Note: the PDK is modified. The flow below ran on ASAP7 with modified .lib files, in which the cells' delays, pin capacitances and power were randomly rescaled. The results are therefore not those of the original ASAP7. The other PDK files (.lef, .gds, wire RC) are unchanged.

**config.mk**
```make
export PLATFORM = asap7
export DESIGN_NAME = instruction_fetch
export DESIGN_NICKNAME = d
export VERILOG_FILES = /design/src/rtl/instruction_fetch.sv
export SDC_FILE = /design/constraint.sdc
export NUM_CORES = 1
export LEC_CHECK = 0
export BUFFER_PORTS_ARGS = -buffer_cell BUFx2_ASAP7_75t_R
export CAP_MARGIN = 15
export CORE_MARGIN = 1.5
export CORE_UTILIZATION = 61
export CORNER = WC
export DETAILED_ROUTE_END_ITERATION = 6
export GPL_TIMING_DRIVEN = 0
export HOLD_SLACK_MARGIN = 6.0
export PLACE_DENSITY = 0.89
export SLEW_MARGIN = 20
export SYNTH_ARGS = -nofsm -noshare
export SYNTH_HDL_FRONTEND = slang
export SYNTH_SLANG_ARGS = --single-unit
export WC_NLDM_LIB_FILES = /design/modified/asap7sc7p5t_AO_RVT_SS_nldm_211120.lib /design/modified/asap7sc7p5t_INVBUF_RVT_SS_nldm_220122.lib /design/modified/asap7sc7p5t_OA_RVT_SS_nldm_211120.lib /design/modified/asap7sc7p5t_SIMPLE_RVT_SS_nldm_211120.lib /design/modified/asap7sc7p5t_SEQ_RVT_SS_nldm_220123.lib
```
**constraint.sdc**
```tcl
# times in ps, capacitances in fF
create_clock -name clk -period 1460 [get_ports clk]
set_input_delay 146 -clock clk [delete_from_list [all_inputs] [get_ports clk]]
set_output_delay 146 -clock clk [all_outputs]
set_load 2 [all_outputs]
```
**src/rtl/instruction_fetch.sv**
```systemverilog
// rtl/instruction_fetch.sv - IF stage: PC, sync imem interface, stall hold, redirect squash.
// Optional perf counters (fetch_count, stall_count) enabled by defining FETCH_PERF_CNT_EN.
module instruction_fetch #(
  parameter int                ADDR_W   = 64,
  parameter logic [ADDR_W-1:0] RESET_PC = '0
) (
  input  logic              clk,
  input  logic              reset,
  output logic [ADDR_W-1:0] imem_addr,
  input  logic [31:0]       imem_data,
  input  logic              stall,
  input  logic              redirect,
  input  logic [ADDR_W-1:0] redirect_target,
  output logic [31:0]       instr_out,
  output logic [ADDR_W-1:0] pc_out,
  output logic              instr_valid,
  output logic              flush
`ifdef FETCH_PERF_CNT_EN
  ,
  output logic [31:0]       fetch_count,
  output logic [31:0]       stall_count
`endif
);

  typedef enum logic [1:0] {
    BOOT  = 2'd0,
    RUN   = 2'd1,
    STALL = 2'd2
  } state_t;

  localparam logic [ADDR_W-1:0] PC_STEP    = ADDR_W'(4);
  localparam logic [ADDR_W-1:0] ALIGN_MASK = ~ADDR_W'(3);

  state_t            state;
  logic [ADDR_W-1:0] pc_reg;
  logic [ADDR_W-1:0] resp_pc;
  logic [31:0]       hold_instr;

  logic [ADDR_W-1:0] target_aligned;
  logic [ADDR_W-1:0] pc_next_seq;

  assign target_aligned = redirect_target & ALIGN_MASK;
  assign pc_next_seq    = pc_reg + PC_STEP;

  // Redirect overrides every state so the wrong-path word never reaches IF/ID.
  always_comb begin
    imem_addr   = pc_reg;
    instr_out   = '0;
    pc_out      = '0;
    instr_valid = 1'b0;
    flush       = 1'b0;
    if (redirect) begin
      imem_addr = target_aligned;
      flush     = 1'b1;
    end else begin
      case (state)
        RUN: begin
          instr_out   = imem_data;
          pc_out      = resp_pc;
          instr_valid = 1'b1;
        end
        STALL: begin
          instr_out   = hold_instr;
          pc_out      = resp_pc;
          instr_valid = 1'b1;
        end
        default: begin
        end
      endcase
    end
  end

  always_ff @(posedge clk) begin
    if (!reset) begin
      state      <= BOOT;
      pc_reg     <= RESET_PC;
      resp_pc    <= '0;
      hold_instr <= '0;
    end else if (redirect) begin
      pc_reg     <= target_aligned + PC_STEP;
      resp_pc    <= target_aligned;
      hold_instr <= '0;
      state      <= RUN;
    end else begin
      case (state)
        BOOT: begin
          pc_reg  <= pc_next_seq;
          resp_pc <= pc_reg;
          state   <= RUN;
        end
        RUN: begin
          // Memory keeps re-reading pc_reg while stalled; the displayed word is latched here.
          if (stall) begin
            hold_instr <= imem_data;
            state      <= STALL;
          end else begin
            pc_reg  <= pc_next_seq;
            resp_pc <= pc_reg;
          end
        end
        STALL: begin
          if (!stall) begin
            pc_reg  <= pc_next_seq;
            resp_pc <= pc_reg;
            state   <= RUN;
          end
        end
        default: state <= BOOT;
      endcase
    end
  end

`ifdef FETCH_PERF_CNT_EN
  always_ff @(posedge clk) begin
    if (!reset) begin
      fetch_count <= '0;
      stall_count <= '0;
    end else begin
      if (instr_valid && !stall) fetch_count <= fetch_count + 32'd1;
      if (stall && (state != BOOT)) stall_count <= stall_count + 32'd1;
    end
  end
`endif

endmodule

```
**asap7_excerpts/config.mk**
```make
# Some lines of asap7/config.mk
# The design's config.mk overrides what is set with ?=.
export DONT_USE_CELLS          = *x1p*_ASAP7* *xp*_ASAP7*
export DONT_USE_CELLS          += SDF* ICG*
export IO_PLACER_H             ?= M4
export IO_PLACER_V             ?= M5
export PLACE_DENSITY ?= 0.60
export MIN_ROUTING_LAYER       ?= M2
export MIN_CLK_ROUTING_LAYER   ?= M4
export MAX_ROUTING_LAYER       ?= M7
```
**asap7_excerpts/tech.lef**
```lef
# Some lines of asap7/lef/asap7_tech_1x_201209.lef
LAYER M2
  TYPE ROUTING ;
  DIRECTION HORIZONTAL ;
  WIDTH 0.018 ;
  PITCH 0.045 0.036 ;
END M2
LAYER M3
  TYPE ROUTING ;
  DIRECTION VERTICAL ;
  PITCH 0.036 ;
  WIDTH 0.018 ;
END M3
LAYER M4
  TYPE ROUTING ;
  DIRECTION HORIZONTAL ;
  PITCH 0.048 ;
  WIDTH 0.024 ;
END M4
LAYER M5
  TYPE ROUTING ;
  DIRECTION VERTICAL ;
  PITCH 0.048 ;
  WIDTH 0.024 ;
END M5
LAYER M6
  TYPE ROUTING ;
  DIRECTION HORIZONTAL ;
  PITCH 0.064 ;
  WIDTH 0.032 ;
END M6
LAYER M7
  TYPE ROUTING ;
  DIRECTION VERTICAL ;
  PITCH 0.064 ;
  WIDTH 0.032 ;
  TYPE ROUTING ;
  DIRECTION VERTICAL ;
END M7
# Some lines of asap7/lef/asap7sc7p5t_28_R_1x_220121a.lef
SITE asap7sc7p5t
  CLASS CORE ;
  SIZE 0.054 BY 0.270 ;
END asap7sc7p5t
```
**asap7_excerpts/setRC.tcl**
```tcl
# Some lines of asap7/setRC.tcl
# kohm/um and fF/um, for estimates until the routed wires are extracted.
set_layer_rc -layer M2 -resistance 4.62311E-02 -capacitance 1.84542E-01
set_layer_rc -layer M3 -resistance 3.63251E-02 -capacitance 1.53955E-01
set_layer_rc -layer M4 -resistance 2.03083E-02 -capacitance 1.89434E-01
set_layer_rc -layer M5 -resistance 1.93005E-02 -capacitance 1.71593E-01
set_layer_rc -layer M6 -resistance 1.18619E-02 -capacitance 1.76146E-01
set_layer_rc -layer M7 -resistance 1.25311E-02 -capacitance 1.47030E-01
set_wire_rc -signal -resistance 3.23151E-02 -capacitance 1.73323E-01
set_wire_rc -clock -resistance 5.13971E-02 -capacitance 1.44549E-01
```
**asap7_excerpts/modified/cells.lib**
```liberty
/* Modified .lib (not the original ASAP7 values) */
/* Excerpt of the modified library that the flow read. It holds, for a selection of cell families,
   the type with the most instances after synthesis (run 1). It also covers part of the worst setup
   path after layout (run 1). Some of that path's arcs have their delay table, with only the index
   points near the path's slews and loads. Where several tables fit an arc's edges, the slowest sets
   its delay; tables that set no delay on this path are left out. The other tables are samples, cut
   to their first index points. All files have the units and conditions of the first. Everything
   else is left out. */
/* /design/modified/asap7sc7p5t_AO_RVT_SS_nldm_211120.lib (modified) */
library (asap7sc7p5t_AO_RVT_SS_nldm_211120) {
  delay_model : table_lookup;
  capacitive_load_unit (1,ff);
  leakage_power_unit : "1pW";
  time_unit : "1ps";
  voltage_unit : "1V";
  nom_voltage : 0.63;
  lu_table_template (delay_template_7x7_x1) {
    variable_1 : input_net_transition;
    variable_2 : total_output_net_capacitance;
  }
  cell (AO21x1_ASAP7_75t_R) {
    area : 0.08748;
    leakage_power () {
      value : 3031.58;
    }
    pin (Y) {
      direction : output;
      function : "(A1 * A2) + (B)";
      timing () {
        related_pin : "A1";
        timing_sense : positive_unate;
        timing_type : combinational;
        cell_rise (delay_template_7x7_x1) {
          index_1 ("5, 10");
          index_2 ("0.72, 1.44");
          values ( \
            "24.0398, 29.1553", \
            "25.27, 30.3885" \
          );
        }
      }
    }
    pin (A1) {
      direction : input;
      capacitance : 0.514506;
      rise_capacitance : 0.514506;
      fall_capacitance : 0.50706;
    }
    pin (A2) {
      direction : input;
      capacitance : 0.528252;
      rise_capacitance : 0.528014;
      fall_capacitance : 0.528252;
    }
    pin (B) {
      direction : input;
      capacitance : 0.529141;
      rise_capacitance : 0.525341;
      fall_capacitance : 0.529141;
    }
  }
}
/* /design/modified/asap7sc7p5t_INVBUF_RVT_SS_nldm_220122.lib (modified) */
library (asap7sc7p5t_INVBUF_RVT_SS_nldm_211120) {
  lu_table_template (delay_template_7x7_x1) {
    variable_1 : input_net_transition;
    variable_2 : total_output_net_capacitance;
  }
  power_lut_template (power_template_7x7_x1) {
    variable_1 : input_transition_time;
    variable_2 : total_output_net_capacitance;
  }
  cell (BUFx12f_ASAP7_75t_R) {
    area : 0.26244;
    pin (Y) {
      direction : output;
      function : "A";
      timing () {
        related_pin : "A";
        timing_sense : positive_unate;
        timing_type : combinational;
        cell_fall (delay_template_7x7_x1) {
          index_1 ("5, 10");
          index_2 ("5.76, 11.52, 23.04");
          values ( \
            "22.981, 26.3675, 31.9779", \
            "24.7336, 28.0999, 33.7912" \
          );
        }
      }
    }
    pin (A) {
      direction : input;
      capacitance : 2.45864;
      rise_capacitance : 2.45864;
      fall_capacitance : 2.45755;
    }
  }
  cell (BUFx2_ASAP7_75t_R) {
    area : 0.0729;
    leakage_power () {
      value : 2527.11;
    }
    pin (Y) {
      direction : output;
      function : "A";
      timing () {
        related_pin : "A";
        timing_sense : positive_unate;
        timing_type : combinational;
        cell_rise (delay_template_7x7_x1) {
          index_1 ("40, 80, 160");
          index_2 ("1.44, 2.88, 5.76, 11.52");
          values ( \
            "35.6009, 40.736, 50.1242, 68.1722", \
            "45.4867, 50.7664, 60.2775, 78.4528", \
            "59.1029, 64.7056, 74.2891, 92.5739" \
          );
        }
        cell_fall (delay_template_7x7_x1) {
          index_1 ("80, 160, 320");
          index_2 ("5.76, 11.52");
          values ( \
            "62.2959, 76.4393", \
            "77.301, 91.8087", \
            "96.7812, 111.79" \
          );
        }
      }
      internal_power () {
        related_pin : "A";
        rise_power (power_template_7x7_x1) {
          index_1 ("5, 10");
          index_2 ("1.44, 2.88");
          values ( \
            "0.117763, 0.123127", \
            "0.116135, 0.121319" \
          );
        }
      }
    }
    pin (A) {
      direction : input;
      capacitance : 0.572345;
      rise_capacitance : 0.572345;
      fall_capacitance : 0.572204;
    }
  }
  cell (INVx1_ASAP7_75t_R) {
    area : 0.04374;
    leakage_power () {
      value : 678.872;
    }
    pin (Y) {
      direction : output;
      function : "!A";
    }
    pin (A) {
      direction : input;
      capacitance : 0.659793;
      rise_capacitance : 0.659793;
      fall_capacitance : 0.659048;
    }
  }
  cell (INVx2_ASAP7_75t_R) {
    area : 0.05832;
    pin (Y) {
      direction : output;
      function : "!A";
      timing () {
        related_pin : "A";
        timing_sense : negative_unate;
        timing_type : combinational;
        cell_rise (delay_template_7x7_x1) {
          index_1 ("10, 20, 40, 80");
          index_2 ("5.76, 11.52");
          values ( \
            "31.2312, 54.345", \
            "35.8359, 58.7811", \
            "45.2056, 68.1269", \
            "61.379, 87.4201" \
          );
        }
      }
    }
    pin (A) {
      direction : input;
      capacitance : 1.26467;
      rise_capacitance : 1.26467;
      fall_capacitance : 1.26272;
    }
  }
}
/* /design/modified/asap7sc7p5t_OA_RVT_SS_nldm_211120.lib (modified) */
library (asap7sc7p5t_OA_RVT_SS_nldm_211120) {
  lu_table_template (delay_template_7x7_x1) {
    variable_1 : input_net_transition;
    variable_2 : total_output_net_capacitance;
  }
  cell (OA211x2_ASAP7_75t_R) {
    area : 0.11664;
    leakage_power () {
      value : 2132.48;
    }
    pin (Y) {
      direction : output;
      function : "(A1 * B * C) + (A2 * B * C)";
    }
    pin (A1) {
      direction : input;
      capacitance : 0.466094;
      rise_capacitance : 0.463556;
      fall_capacitance : 0.466094;
    }
    pin (A2) {
      direction : input;
      capacitance : 0.495845;
      rise_capacitance : 0.495845;
      fall_capacitance : 0.495382;
    }
    pin (B) {
      direction : input;
      capacitance : 0.37589;
      rise_capacitance : 0.37589;
      fall_capacitance : 0.370733;
    }
    pin (C) {
      direction : input;
      capacitance : 0.386411;
      rise_capacitance : 0.386411;
      fall_capacitance : 0.379317;
    }
  }
  cell (OAI21x1_ASAP7_75t_R) {
    area : 0.11664;
    pin (Y) {
      direction : output;
      function : "(!A1 * !A2) + (!B)";
      timing () {
        related_pin : "B";
        timing_sense : negative_unate;
        timing_type : combinational;
        when : "(!A1 * A2)";
        cell_fall (delay_template_7x7_x1) {
          index_1 ("40, 80, 160");
          index_2 ("11.52, 23.04, 46.08");
          values ( \
            "79.1549, 135.099, 247.293", \
            "94.9828, 151.028, 262.861", \
            "125.497, 181.765, 293.443" \
          );
        }
      }
    }
    pin (A1) {
      direction : input;
      capacitance : 1.05909;
      rise_capacitance : 1.05909;
      fall_capacitance : 1.04903;
    }
    pin (A2) {
      direction : input;
      capacitance : 0.900598;
      rise_capacitance : 0.900598;
      fall_capacitance : 0.898674;
    }
    pin (B) {
      direction : input;
      capacitance : 1.20259;
      rise_capacitance : 1.20164;
      fall_capacitance : 1.20259;
    }
  }
}
/* /design/modified/asap7sc7p5t_SIMPLE_RVT_SS_nldm_211120.lib (modified) */
library (asap7sc7p5t_SIMPLE_RVT_SS_nldm_211120) {
  lu_table_template (delay_template_7x7_x1) {
    variable_1 : input_net_transition;
    variable_2 : total_output_net_capacitance;
  }
  power_lut_template (power_template_7x7_x1) {
    variable_1 : input_transition_time;
    variable_2 : total_output_net_capacitance;
  }
  cell (AND2x2_ASAP7_75t_R) {
    area : 0.08748;
    leakage_power () {
      value : 2077.78;
    }
    pin (Y) {
      direction : output;
      function : "(A * B)";
      timing () {
        related_pin : "A";
        timing_sense : positive_unate;
        timing_type : combinational;
        cell_rise (delay_template_7x7_x1) {
          index_1 ("5, 10");
          index_2 ("1.44, 2.88");
          values ( \
            "26.3484, 31.6315", \
            "27.6761, 32.9567" \
          );
        }
      }
    }
    pin (A) {
      direction : input;
      capacitance : 0.501196;
      rise_capacitance : 0.501196;
      fall_capacitance : 0.489612;
    }
    pin (B) {
      direction : input;
      capacitance : 0.549235;
      rise_capacitance : 0.548675;
      fall_capacitance : 0.549235;
    }
  }
  cell (MAJx2_ASAP7_75t_R) {
    area : 0.13122;
    leakage_power () {
      value : 3605.47;
    }
    pin (Y) {
      direction : output;
      function : "(A * B) + (A * C) + (B * C)";
      timing () {
        related_pin : "A";
        timing_sense : positive_unate;
        timing_type : combinational;
        cell_rise (delay_template_7x7_x1) {
          index_1 ("5, 10");
          index_2 ("1.44, 2.88");
          values ( \
            "28.539, 33.8396", \
            "29.9119, 35.1977" \
          );
        }
      }
    }
    pin (A) {
      direction : input;
      capacitance : 0.500292;
      rise_capacitance : 0.500035;
      fall_capacitance : 0.500292;
    }
    pin (B) {
      direction : input;
      capacitance : 0.941607;
      rise_capacitance : 0.934047;
      fall_capacitance : 0.941607;
    }
    pin (C) {
      direction : input;
      capacitance : 0.794359;
      rise_capacitance : 0.794359;
      fall_capacitance : 0.792823;
    }
  }
  cell (NAND2x1_ASAP7_75t_R) {
    area : 0.08748;
    leakage_power () {
      value : 1336.07;
    }
    pin (Y) {
      direction : output;
      function : "(!A) + (!B)";
      timing () {
        related_pin : "A";
        timing_sense : negative_unate;
        timing_type : combinational;
        cell_rise (delay_template_7x7_x1) {
          index_1 ("5, 10, 20");
          index_2 ("0.72, 1.44");
          values ( \
            "13.1337, 17.2982", \
            "14.5763, 18.7766", \
            "17.6803, 21.8551" \
          );
        }
      }
      internal_power () {
        related_pin : "B";
        rise_power (power_template_7x7_x1) {
          index_1 ("5, 10");
          index_2 ("0.72, 1.44, 2.88");
          values ( \
            "0.137802, 0.142113, 0.145248", \
            "0.132143, 0.13754, 0.141278" \
          );
        }
      }
    }
    pin (A) {
      direction : input;
      capacitance : 0.897152;
      rise_capacitance : 0.897152;
      fall_capacitance : 0.865647;
    }
    pin (B) {
      direction : input;
      capacitance : 0.896711;
      rise_capacitance : 0.896621;
      fall_capacitance : 0.896711;
    }
  }
  cell (NOR2x1_ASAP7_75t_R) {
    area : 0.08748;
    leakage_power () {
      value : 2001.74;
    }
    pin (Y) {
      direction : output;
      function : "(!A * !B)";
      timing () {
        related_pin : "B";
        timing_sense : negative_unate;
        timing_type : combinational;
        cell_rise (delay_template_7x7_x1) {
          index_1 ("40, 80, 160");
          index_2 ("0.72, 1.44, 2.88");
          values ( \
            "24.182, 31.697, 43.6132", \
            "29.9912, 39.8753, 56.0052", \
            "36.4596, 49.9429, 71.4383" \
          );
        }
      }
    }
    pin (A) {
      direction : input;
      capacitance : 0.799174;
      rise_capacitance : 0.776128;
      fall_capacitance : 0.799174;
    }
    pin (B) {
      direction : input;
      capacitance : 0.812306;
      rise_capacitance : 0.812306;
      fall_capacitance : 0.810841;
    }
  }
  cell (OR3x1_ASAP7_75t_R) {
    area : 0.08748;
    leakage_power () {
      value : 1490.16;
    }
    pin (Y) {
      direction : output;
      function : "(A) + (B) + (C)";
      timing () {
        related_pin : "A";
        timing_sense : positive_unate;
        timing_type : combinational;
        cell_rise (delay_template_7x7_x1) {
          index_1 ("5, 10, 20");
          index_2 ("0.72, 1.44, 2.88");
          values ( \
            "17.5182, 21.9562, 30.4603", \
            "19.1064, 23.5662, 32.1104", \
            "22.2735, 26.7097, 35.1568" \
          );
        }
      }
    }
    pin (A) {
      direction : input;
      capacitance : 0.516228;
      rise_capacitance : 0.516228;
      fall_capacitance : 0.515533;
    }
    pin (B) {
      direction : input;
      capacitance : 0.480249;
      rise_capacitance : 0.47405;
      fall_capacitance : 0.480249;
    }
    pin (C) {
      direction : input;
      capacitance : 0.480739;
      rise_capacitance : 0.472341;
      fall_capacitance : 0.480739;
    }
  }
  cell (TIELOx1_ASAP7_75t_R) {
    area : 0.04374;
    leakage_power () {
      value : 2.14508;
    }
    pin (L) {
      direction : output;
      function : "0";
    }
  }
  cell (XOR2x2_ASAP7_75t_R) {
    area : 0.16038;
    leakage_power () {
      value : 4015.67;
    }
    pin (Y) {
      direction : output;
      function : "(A * !B) + (!A * B)";
      timing () {
        related_pin : "A";
        timing_sense : positive_unate;
        timing_type : combinational;
        when : "!B";
        cell_rise (delay_template_7x7_x1) {
          index_1 ("5, 10");
          index_2 ("1.44, 2.88");
          values ( \
            "21.0578, 24.95", \
            "21.9863, 25.8702" \
          );
        }
      }
    }
    pin (A) {
      direction : input;
      capacitance : 0.720167;
      rise_capacitance : 0.665981;
      fall_capacitance : 0.720167;
    }
    pin (B) {
      direction : input;
      capacitance : 0.765983;
      rise_capacitance : 0.765983;
      fall_capacitance : 0.759179;
    }
  }
}
/* /design/modified/asap7sc7p5t_SEQ_RVT_SS_nldm_220123.lib (modified) */
library (asap7sc7p5t_SEQ_RVT_SS_nldm_220123) {
  lu_table_template (delay_template_7x7) {
    variable_1 : input_net_transition;
    variable_2 : total_output_net_capacitance;
  }
  power_lut_template (passive_power_template_7x1) {
    variable_1 : input_transition_time;
  }
  cell (DFFHQNx1_ASAP7_75t_R) {
    area : 0.2916;
    leakage_power () {
      value : 4785.32;
    }
    pin (QN) {
      direction : output;
      function : "IQN";
      timing () {
        related_pin : "CLK";
        timing_sense : non_unate;
        timing_type : rising_edge;
        cell_rise (delay_template_7x7) {
          index_1 ("5, 10");
          index_2 ("0.72, 1.44");
          values ( \
            "48.9144, 54.3396", \
            "50.1974, 55.6189" \
          );
        }
      }
    }
    pin (CLK) {
      direction : input;
      capacitance : 0.415373;
      rise_capacitance : 0.415307;
      fall_capacitance : 0.415373;
      internal_power () {
        when : "(!D * !QN)";
        fall_power (passive_power_template_7x1) {
          index_1 ("5, 10");
          values ( \
            "0.500945, 0.498611" \
          );
        }
      }
    }
    pin (D) {
      direction : input;
      capacitance : 0.487995;
      rise_capacitance : 0.487995;
      fall_capacitance : 0.482351;
    }
    ff (IQN,IQNN) {
      clocked_on : "CLK";
      next_state : "!D";
    }
  }
}
```
The following results are with the modified .lib, not the original.
## Cells and area after synthesis (run 1), for the excerpt's cell types

Instances and area:

| cell type | number | total area (µm²) |
|---|---|---|
| BUFx2 | 235 | 17.132 |
| DFFHQNx1 | 158 | 46.073 |
| NAND2x1 | 139 | 12.160 |
| NOR2x1 | 134 | 11.722 |
| OA211x2 | 103 | 12.014 |
| AND2x2 | 78 | 6.823 |
| AO21x1 | 78 | 6.823 |
| INVx1 | 73 | 3.193 |
| OR3x1 | 42 | 3.674 |
| XOR2x2 | 14 | 2.245 |
| BUFx12f | 4 | 1.050 |
| OAI21x1 | 4 | 0.467 |
| MAJx2 | 1 | 0.131 |
| INVx2 | 1 | 0.058 |
| TIELOx1 | 1 | 0.044 |
| other types (31) | 276 | 33.753 |
| all cells | 1341 | 157.362 |

## Worst setup path after layout (run 1), arc by arc

Loads are pin plus wire capacitance. Wire resistance can move a delay away from a plain table lookup.

| start of the path | value |
|---|---|
| path type | in2out |
| arrival at the input port | 146.0 ps |

Arcs:

| cell type | pins | edge in and out | input wire delay (ps) | input transition (ps) | fanout | output load (fF) | arc delay (ps) | arrival at the output (ps) |
|---|---|---|---|---|---|---|---|---|
| BUFx12f | A to Y | fall to fall | 0.2 | 0.7 | 10 | 13.27 | 24.3 | 170.6 |
| INVx2 | A to Y | fall to rise | 4.0 | 23.5 | 10 | 10.92 | 57.0 | 231.6 |
| BUFx2 | A to Y | rise to rise | 1.4 | 105.6 | 10 | 10.55 | 78.8 | 311.8 |
| BUFx2 | A to Y | rise to rise | 0.5 | 83.3 | 10 | 9.15 | 70.9 | 383.3 |
| OAI21x1 | B to Y | rise to fall | 1.1 | 71.9 | 9 | 12.80 | 95.8 | 480.2 |
| BUFx2 | A to Y | fall to fall | 3.6 | 157.0 | 10 | 10.22 | 87.4 | 571.2 |
| NOR2x1 | B to Y | fall to rise | 1.7 | 62.8 | 1 | 1.17 | 33.0 | 605.9 |
| BUFx2 | A to Y | rise to rise | 0.2 | 42.5 | 1 | 2.32 | 39.2 | 645.3 |

| end of the path | value |
|---|---|
| arrival | 645.6 ps |
| required time | 1314.0 ps |
| slack | 668.4 ps |

The following results are with the modified .lib, not the original.
==> results of run 1 <==
## cell families (layout without fill, tap and decap cells)
group / after synthesis / in the layout / synth area share [%]
adders and majority gates: 1 / 1 / 0.0834
and+or+nand+nor: 531 / 531 / 31.8
buffers and inverters: 329 / 614 / 14.6
DFF: 158 / 158 / 29.3
other: 1 / 4 / 0.0278
xor gates and xnor gates: 27 / 27 / 2.77
AOI/OAI and AO/OA: 294 / 294 / 21.5
## placed cells by master, fill, tap and decap left out, drive strengths merged, types with 2 or more instances in the layout
| cell | netlist | layout |
|---|---|---|
| OA21 | 16 | 16 |
| AO221 | 6 | 6 |
| OR4 | 2 | 2 |
| OA222 | 3 | 3 |
| OR2 | 15 | 15 |
| AOI21 | 18 | 18 |
| OR3 | 42 | 42 |
| TIELO | 1 | 4 |
| AO21 | 78 | 78 |
| AOI22 | 10 | 10 |
| AO22 | 40 | 40 |
| NOR3 | 7 | 7 |
| OA211 | 103 | 103 |
| NOR2 | 134 | 134 |
| AND5 | 10 | 10 |
| AND4 | 20 | 20 |
| AND3 | 60 | 60 |
| NAND2 | 139 | 139 |
| BUF | 255 | 527 |
| XNOR2 | 12 | 12 |
| INV | 74 | 87 |
| AO31 | 4 | 4 |
| DFFHQN | 158 | 158 |
| AO32 | 8 | 8 |
| OAI21 | 4 | 4 |
| NAND3 | 23 | 23 |
| AND2 | 78 | 78 |
| XOR2 | 15 | 15 |
## routing by layer
layer,part of all wire (%),routed length [µm]
M3,46,2050
M6,0,0
M2,32,1420
M7,0,0
M4,17,727
M5,4.7,207
## area by class of cell
cell class                      count  area [µm²]
Buffer                            255        19.7
Clock buffer                       19        3.62
Clock inverter                     13        1.01
Fill cell                        1411        71.5
Inverter                           74        3.25
Multi-Input combinational cell    853        88.3
Sequential cell                   158        46.1
Tap cell                          118        3.44
Tie cell                            4       0.175
Timing Repair Buffer              253        18.4
## power breakdown
group | total (mW) | switching (mW) | internal (mW)
Combinational | 0.0691 | 0.0338 | 0.0329
Clock | 0.0785 | 0.0409 | 0.0375
Sequential | 0.127 | 0.00509 | 0.121
Total | 0.274 | 0.0798 | 0.192
## worst max path at each step
stage                 endpoint  slack [ps]
floorplan           pc_out[10]         852
global placement    pc_out[34]         686
detailed placement  pc_out[34]         685
CTS                 pc_out[34]         680
global route        pc_out[34]         661
finish              pc_out[34]         668
## critical path, stage by stage
cell	delay [ps]
BUFx12f	24
INVx2	57
BUFx2	79
BUFx2	71
OAI21x1	96
BUFx2	87
NOR2x1	33
BUFx2	39
==> flow_summary.yaml, run 1 <==
detailed_routing:
  viasPerCell: 7.62
  post_drt_wl_per_cell_um: 2.52
  drc: 0
  drtPass1Iterations: 4
  drtIter0Drc: 321
  wirelength_um: 4410
  vias: 13300
  ant_nets: 0
yosys:
  synth_top_area_cell: "DFFHQNx1"
  yosysSeqAreaShare_pct: 29.3
  synth_cell_type_count: 46
  synthTopCellsByArea: "DFFHQNx1 29%, BUFx2 11%, NAND2x1 7.7%"
  synth.ff_latch_count: 158
  netlist_area_um2: 157
  synth_area_per_cell_um2: 0.117
  synth_top_flop_cell: "DFFHQNx1"
  yosysWarnings: 1
  synthCells: 1341
  synth.top_cell.area_share_pct: 29.3
  synth_commonest_cells: "235 x BUFx2, 158 x DFFHQNx1, 139 x NAND2x1"
  async_flop_share_pct: 0
  synth_most_common_cell: "BUFx2"
die:
  die_w_um: 19.1
  fp-row-count: 59
  core-area_um2: 255
  die-area_um2: 363
  initial_utilization_pct: 61.6
  io_pins: 262
  die_height_um: 19.1
cts:
  clk_path_buf_depth: 2
  clk_latency_ps: 127
  htreeDepth: 4
  holdBufCountCts: 0
  post-cts-setup-buffer-count: 0
  cts_tree: "done"
  post_cts_resize_count: 0
  cts_root_buffer: "BUFx4"
  cts.clk_slew.worst_paths_ps: 23
  clock_sinks: 158
  cts_made_buffers: 17
layout:
  fin_nets: 1716
  area_delta_synth_final_pct: 16.9
  insertedDiodeCount: 0
  instances_no_fill: 1747
  drive_above_1_share_pct: 49.0
  fin_area_um2: 184
  final_util_pct: 72.0
min_path:
  min_path_cells: 2
  hold-path-endpoint: "pc_reg[56]"
  min_path_type: "flip-flop to flip-flop"
  hp-start: "pc_reg[56]"
place:
  place_area_um2: 179
  place_congestion: 0.633
  place_inst: 1715
  portBuffers: 253
  place_ws_ps: 685
  dpl.hpwl_um: 3380
setup_path:
  rr_endpoint: "pc_reg[31]"
  crit_path_end_kind: "output port"
  crit_fanout: 10
  crit_required_ps: 1314
  rrSetupSlack_ps: 949
  reg2reg_depth: 10
  rr_startpoint: "pc_reg[3]"
  cp.arrival_ps: 646
  criticalPathCategory: "input pin to output port"
  startpoint_type: "input pin"
  crit_start: "redirect"
global_routing:
  globalRouteOverflowTotal: 0
  grt_use_m3_pct: 28.5
  use_m4_pct: 6.06
  use_m2_pct: 30.6
  grt_max_degree: 17
  grt_pass1_vias: 12200
  grt_pass1_wl_um: 6570
  grt_usage_pct: 14.2
  grt.busiest_layer: "M2"
run_status:
  outcome: "finished clean"
timing:
  hold_viol: 0
  slew_viol_final: 0
  setup-violations-final: 0
  max_freq_ghz: 1.26
  tightestPinTransition_ps: 226
  setup_ws_ps: 668
  period_needed_ps: 792
  period_share_pct: 54.2
  hold_slack_ps: 76.7
  relSlewSlack_pct: 29.2
  fin_tns_setup_ps: 0
  fin_skew_ps: 8.24
  rsz0062_at_grt: "no"
power:
  p_per_area_nw_per_um2: 1490
  total_power_mw: 0.274
  leakage_nw: 3160
  ir_worst_vdd_mv: 0.737
job:
  cap_viol_max_count: 0
Note: power is estimated with default switching activity, not from simulation.
==> run 2: changes to the inputs <==
--- a/config.mk
+++ b/config.mk
@@ -8,12 +8,12 @@
 export BUFFER_PORTS_ARGS = -buffer_cell BUFx2_ASAP7_75t_R
 export CAP_MARGIN = 15
 export CORE_MARGIN = 1.5
-export CORE_UTILIZATION = 61
+export CORE_UTILIZATION = 56
 export CORNER = WC
 export DETAILED_ROUTE_END_ITERATION = 6
 export GPL_TIMING_DRIVEN = 0
 export HOLD_SLACK_MARGIN = 6.0
-export PLACE_DENSITY = 0.89
+export PLACE_DENSITY = 0.82
 export SLEW_MARGIN = 20
 export SYNTH_ARGS = -nofsm -noshare
 export SYNTH_HDL_FRONTEND = slang
==> constraint.sdc (replaced) <==
# times in ps, capacitances in fF
create_clock -name clk -period 751 [get_ports clk]
set_input_delay 75.1 -clock clk [delete_from_list [all_inputs] [get_ports clk]]
set_output_delay 75.1 -clock clk [all_outputs]
set_load 2 [all_outputs]
The following results are with the modified .lib, not the original.
==> run 2 against run 1 <==
Effect of this change: clock skew is 0.060 ps lower; design area hardly changed; non-clock buffer count unchanged; global-route usage down 0.77 points; clock power rose by 91%; sequential cell count is the same; first-iteration DRC count decreased by 4.0%; core utilization down 5.3 points; register-to-register slack worse by 700 ps; wire length is 0.73% higher; hold slack worse by 44 ps; sequential share of layout area about the same.
==> flow_summary.yaml, run 2 (synthesis results as in run 1) <==
power:
  p_clk_share_pct: 28.4
  total_power_mw: 0.528
  p_comb_share_pct: 25.0
  seqPwrFrac_pct: 46.6
  intPower_mw: 0.370
  p_per_area_nw_per_um2: 2870
  p_sw_share_pct: 29.3
  switchingPower_mw: 0.155
  leakage_nw: 3150
  ir_worst_vdd_mv: 1.49
detailed_routing:
  drtPass1Iterations: 4
  wl_m2_um: 1480
  dr_wl_m3_um: 2020
  post_drt_wl_per_cell_um: 2.54
  drc: 0
  vias: 13200
  ant_nets: 0
  viasPerCell: 7.57
  wirelength_um: 4440
  drtIter0Drc: 308
  dr_wl_m4_um: 728
min_path:
  min_path_type: "input pin to flip-flop"
  hp-start: "stall"
cts:
  cts.clk_slew.worst_paths_ps: 23
  holdBufCountCts: 0
  clock_sinks: 158
  cts_root_buffer: "BUFx4"
  post_cts_resize_count: 0
  cts_tree: "done"
  clk_path_buf_depth: 2
  htreeDepth: 4
  cts_made_buffers: 17
  post-cts-setup-buffer-count: 0
  clk_latency_ps: 128
global_routing:
  grt_usage_pct: 13.4
  grt_max_degree: 17
  grt_pass1_wl_um: 6590
  globalRouteOverflowTotal: 0
  grt_pass1_vias: 12000
setup_path:
  rr_startpoint: "pc_reg[3]"
  criticalPathCategory: "flip-flop to output port"
  crit_required_ps: 676
  crit_path_end_kind: "output port"
  cp.arrival_ps: 587
  crit_fanout: 10
  startpoint_type: "flip-flop"
  crit_start: "state[1]"
die:
  die-area_um2: 391
  fp-row-count: 61
  io_pins: 262
  initial_utilization_pct: 57.1
  die_w_um: 19.8
  die_height_um: 19.8
  core-area_um2: 276
layout:
  insertedDiodeCount: 0
  final_util_pct: 66.7
  area_delta_synth_final_pct: 16.9
  drive_above_1_share_pct: 49.0
  mostFrequentLayoutCells: "490 x BUFx2, 158 x DFFHQNx1, 139 x NAND2x1"
  fin_nets: 1716
  layout_commonest_cell: "BUFx2"
timing:
  rsz0062_at_grt: "no"
  fin_skew_ps: 8.18
  relSlewSlack_pct: 28.3
  setup-violations-final: 0
  hold_viol: 0
  tightestPinTransition_ps: 229
  slew_viol_final: 0
  fin_tns_setup_ps: 0
  period_needed_ps: 662
  period_share_pct: 88.1
  max_freq_ghz: 1.51
  setup_ws_ps: 89.3
place:
  place_congestion: 0.614
  portBuffers: 253
  dpl.hpwl_um: 3410
  place_ws_ps: 117
run_status:
  outcome: "finished clean"
job:
  cap_viol_max_count: 0
==> run 2: changes by cell type in the layout (fill, tap and decap cells not counted), sizes merged <==
cell	change
INV	-1
==> run 2: power by group through the flow <==
stage               clock [mW]  sequential, mW  combinational (mW)
finish                   0.150           0.246               0.132
global route             0.157           0.246               0.137
CTS                      0.151           0.246               0.132
detailed placement           0           0.253               0.131
global placement             0           0.253               0.130
floorplan                    0           0.252              0.0986
==> run 2: critical path: stages, from the launching register on <==
cell	delay [ps]
DFFHQNx1	61
INVx1	38
NOR2x1	58
OAI21x1	128
BUFx2	98
NOR2x1	33
BUFx2	41
==> run 2: per-layer routing <==
layer  share of wire (%)  track usage, %  vias to the layer above
M1                     -               -                     4950
M2                    33            29.7                     6954
M3                    45            26.5                     1136
M4                    16            5.91                      199
M5                   4.8            3.70                        4
M6                     0               0                        0
M7                     0               0                        -
==> run 2: final timing paths <==
check	end	slack [ps]	cells past startpoint
worst max-delay path	pc_out[31]	89	6
worst min-delay path	state[1]	32	3
worst max register to register	pc_reg[31]	250	10
worst min register to register	pc_reg[59]	75	2
==> run 2: final cells by class <==
| cell class | count | area (µm²) |
|---|---|---|
| fill | 1588 | 91.7 |
| inverter | 74 | 3.25 |
| tap | 122 | 3.56 |
| sequential | 158 | 46.1 |
| clock inverter | 12 | 0.962 |
| clock buffer | 19 | 3.51 |
| tie | 4 | 0.175 |
| buffer | 255 | 19.7 |
| timing repair buffer | 253 | 18.4 |
| multi-input combinational | 853 | 88.3 |
==> run 2: through the flow <==
step,hold WS [ps],instance area (µm²),instances
4_1_cts,30.8,184,1750
5_1_grt,27.3,184,1750
2_1_floorplan,71.8,157,1344
3_5_place_dp,73.7,179,1719
3_3_place_gp,74.0,179,1719
6_report,32.4,184,1750
==> run 3: changes to the inputs <==
--- a/config.mk
+++ b/config.mk
@@ -8,12 +8,12 @@
 export BUFFER_PORTS_ARGS = -buffer_cell BUFx2_ASAP7_75t_R
 export CAP_MARGIN = 15
 export CORE_MARGIN = 1.5
-export CORE_UTILIZATION = 56
+export CORE_UTILIZATION = 51
 export CORNER = WC
 export DETAILED_ROUTE_END_ITERATION = 6
 export GPL_TIMING_DRIVEN = 0
 export HOLD_SLACK_MARGIN = 6.0
-export PLACE_DENSITY = 0.82
+export PLACE_DENSITY = 0.79
 export SLEW_MARGIN = 20
 export SYNTH_ARGS = -nofsm -noshare
 export SYNTH_HDL_FRONTEND = slang
==> constraint.sdc (replaced) <==
# times in ps, capacitances in fF
create_clock -name clk -period 550 [get_ports clk]
set_input_delay 55 -clock clk [delete_from_list [all_inputs] [get_ports clk]]
set_output_delay 55 -clock clk [all_outputs]
set_load 2 [all_outputs]
The following results are with the modified .lib, not the original.
==> run 3 against run 2 <==
Effect of this change: wire length up 3.1%; final cell count up 1.5%; via count up 0.93%; total power up 39%; combinational power up 38%; core utilization down 5.3 points; largest cell class unchanged; largest power group unchanged.
==> flow_summary.yaml, run 3 (synthesis results as in run 1) <==
detailed_routing:
  post_drt_wl_per_cell_um: 2.58
  viasPerCell: 7.53
  drc: 0
  drtPass1Iterations: 4
  vias: 13400
  ant_nets: 0
  wirelength_um: 4580
  drtIter0Drc: 243
layout:
  insertedDiodeCount: 0
  mostFrequentLayoutCells: "500 x BUFx2, 158 x DFFHQNx1, 139 x NAND2x1"
  fin_nets: 1736
  final_util_pct: 61.4
  layout_commonest_cell: "BUFx2"
  area_delta_synth_final_pct: 18.3
  drive_above_1_share_pct: 49.8
  nFillCells: 1681
die:
  io_pins: 262
  die_height_um: 20.6
  die_w_um: 20.6
  initial_utilization_pct: 51.9
  core-area_um2: 303
  die-area_um2: 423
  fp-row-count: 64
setup_path:
  rrSetupSlack_ps: 44
  criticalPathCategory: "input pin to output port"
  reg2reg_depth: 10
  crit_required_ps: 495
  crit_fanout: 10
  rr_startpoint: "pc_reg[3]"
  cpPeakStageDelay_ps: 77
  path_delay_family: "buffers and inverters"
  startpoint_type: "input pin"
  path_cells: "BUFx12f -> INVx2 -> BUFx2 -> BUFx2 -> OAI21x1 -> BUFx3 -> BUFx4f -> NOR2x1 -> BUFx2"
  crit_path_end_kind: "output port"
  crit_path_frequent_cell: "BUFx2"
  critPathBufInv: 7
  rr_endpoint: "pc_reg[31]"
  slowest_stage: "BUFx2"
  cp.arrival_ps: 481
cts:
  clock_sinks: 158
  cts_tree: "done"
  cts_made_buffers: 17
  cts_root_buffer: "BUFx4"
  htreeDepth: 4
  clk_path_buf_depth: 2
  cts.clk_slew.worst_paths_ps: 26
  clk_latency_ps: 130
timing:
  setup-violations-final: 0
  rsz0062_at_grt: "yes"
  fin_skew_ps: 9.10
  relSlewSlack_pct: 34.6
  hold_viol: 0
  max_freq_ghz: 1.87
  tightestPinTransition_ps: 209
  period_needed_ps: 536
  period_share_pct: 97.5
  slew_viol_final: 0
global_routing:
  globalRouteOverflowTotal: 0
  grt_max_degree: 17
  grt_usage_pct: 12.6
  grt_pass1_wl_um: 6740
  grt_pass1_vias: 12000
min_path:
  min_path_cells: 3
  hp-start: "imem_data[25]"
  min_path_type: "input pin to flip-flop"
  hold-path-endpoint: "hold_instr[25]"
place:
  portBuffers: 253
  dpl.hpwl_um: 3470
  place_congestion: 0.610
run_status:
  outcome: "finished clean"
power:
  total_power_mw: 0.733
  ir_worst_vdd_mv: 1.84
  p_per_area_nw_per_um2: 3940
  leakage_nw: 3200
job:
  cap_viol_max_count: 0
run 3: changes by cell type in the layout (fill, tap and decap cells not counted):
cell    previous run  this run
BUFx8              0         3
BUFx2            490       500
NOR2x2             0         1
BUFx3             13        18
BUFx4f             1         4
INVx2              2         5
INVx1             73        71
INVx4              3         4
INVx3              6         3
NOR2x1           134       133
run 3: report_power, final:
| part | leakage [nW] | switching, mW | internal (mW) | total [mW] |
|---|---|---|---|---|
| combinational | 2420 | 0.0907 | 0.0891 | 0.182 |
| sequential | 655 | 0.0135 | 0.321 | 0.336 |
| clock | 120 | 0.109 | 0.106 | 0.215 |
| total | 3200 | 0.213 | 0.516 | 0.733 |
run 3: per-stage QoR:
step / hold WS, ps / worst slack (ps) / setup TNS (ps) / cell area (µm²) / std cells
floorplan: 71.8 / 60.5 / 0 / 157 / 1344
global placement: 74.1 / -51.1 / -2561 / 180 / 1725
detailed placement: 74.3 / -46.8 / -2544 / 180 / 1725
CTS: 6.01 / 1.99 / 0 / 186 / 1770
global route: 6.19 / -4.26 / -49.0 / 186 / 1776
finish: 10.6 / 13.8 / 0 / 186 / 1776
run 3: worst max path at each step:
stage	start	to	slack, ps	depth (start not counted)
6_report	redirect	pc_out[33]	14	9
5_1_grt	state[1]	pc_out[50]	-4	8
4_1_cts	state[1]	pc_out[32]	2	8
3_5_place_dp	redirect	pc_out[32]	-47	8
3_3_place_gp	redirect	pc_out[32]	-51	8
2_1_floorplan	redirect	pc_reg[50]	61	10
run 3: repair_timing:
item,CTS,global route
endpoints found under the hold margin,11,6
hold buffers,11,6
endpoints found under the setup margin,63,60
pin swaps,1,0
resized for setup,9,3
setup buffers,3,0
run 3: final cells by class:
class | count | area (µm²) | area share [%]
clock buffers | 20 | 3.89 | 2.09
inverters | 74 | 3.28 | 1.76
flip-flops and latches | 158 | 46.1 | 24.7
tie cells | 4 | 0.175 | 0.0940
repair buffers | 273 | 19.9 | 10.7
clock inverters | 11 | 0.889 | 0.478
multi-input cells | 853 | 88.3 | 47.4
plain buffers | 255 | 19.9 | 10.7
well taps | 128 | 3.73 | 2.00
run 3: routing by layer:
| layer | GRT usage, % | wire length [µm] | up-vias |
|---|---|---|---|
| M5 | 3.44 | 177 | 0 |
| M1 | - | - | 4991 |
| M7 | 0 | 0 | - |
| M3 | 24.6 | 2100 | 1188 |
| M6 | 0 | 0 | 0 |
| M4 | 5.33 | 729 | 180 |
| M2 | 27.9 | 1570 | 7007 |
run 3: tightest hold or removal path: cells and delay by family:
| family | cells | cell delay (ps) |
|---|---|---|
| AOI/OAI and AO/OA | 1 | 40 |
| buffers and inverters | 2 | 44 |
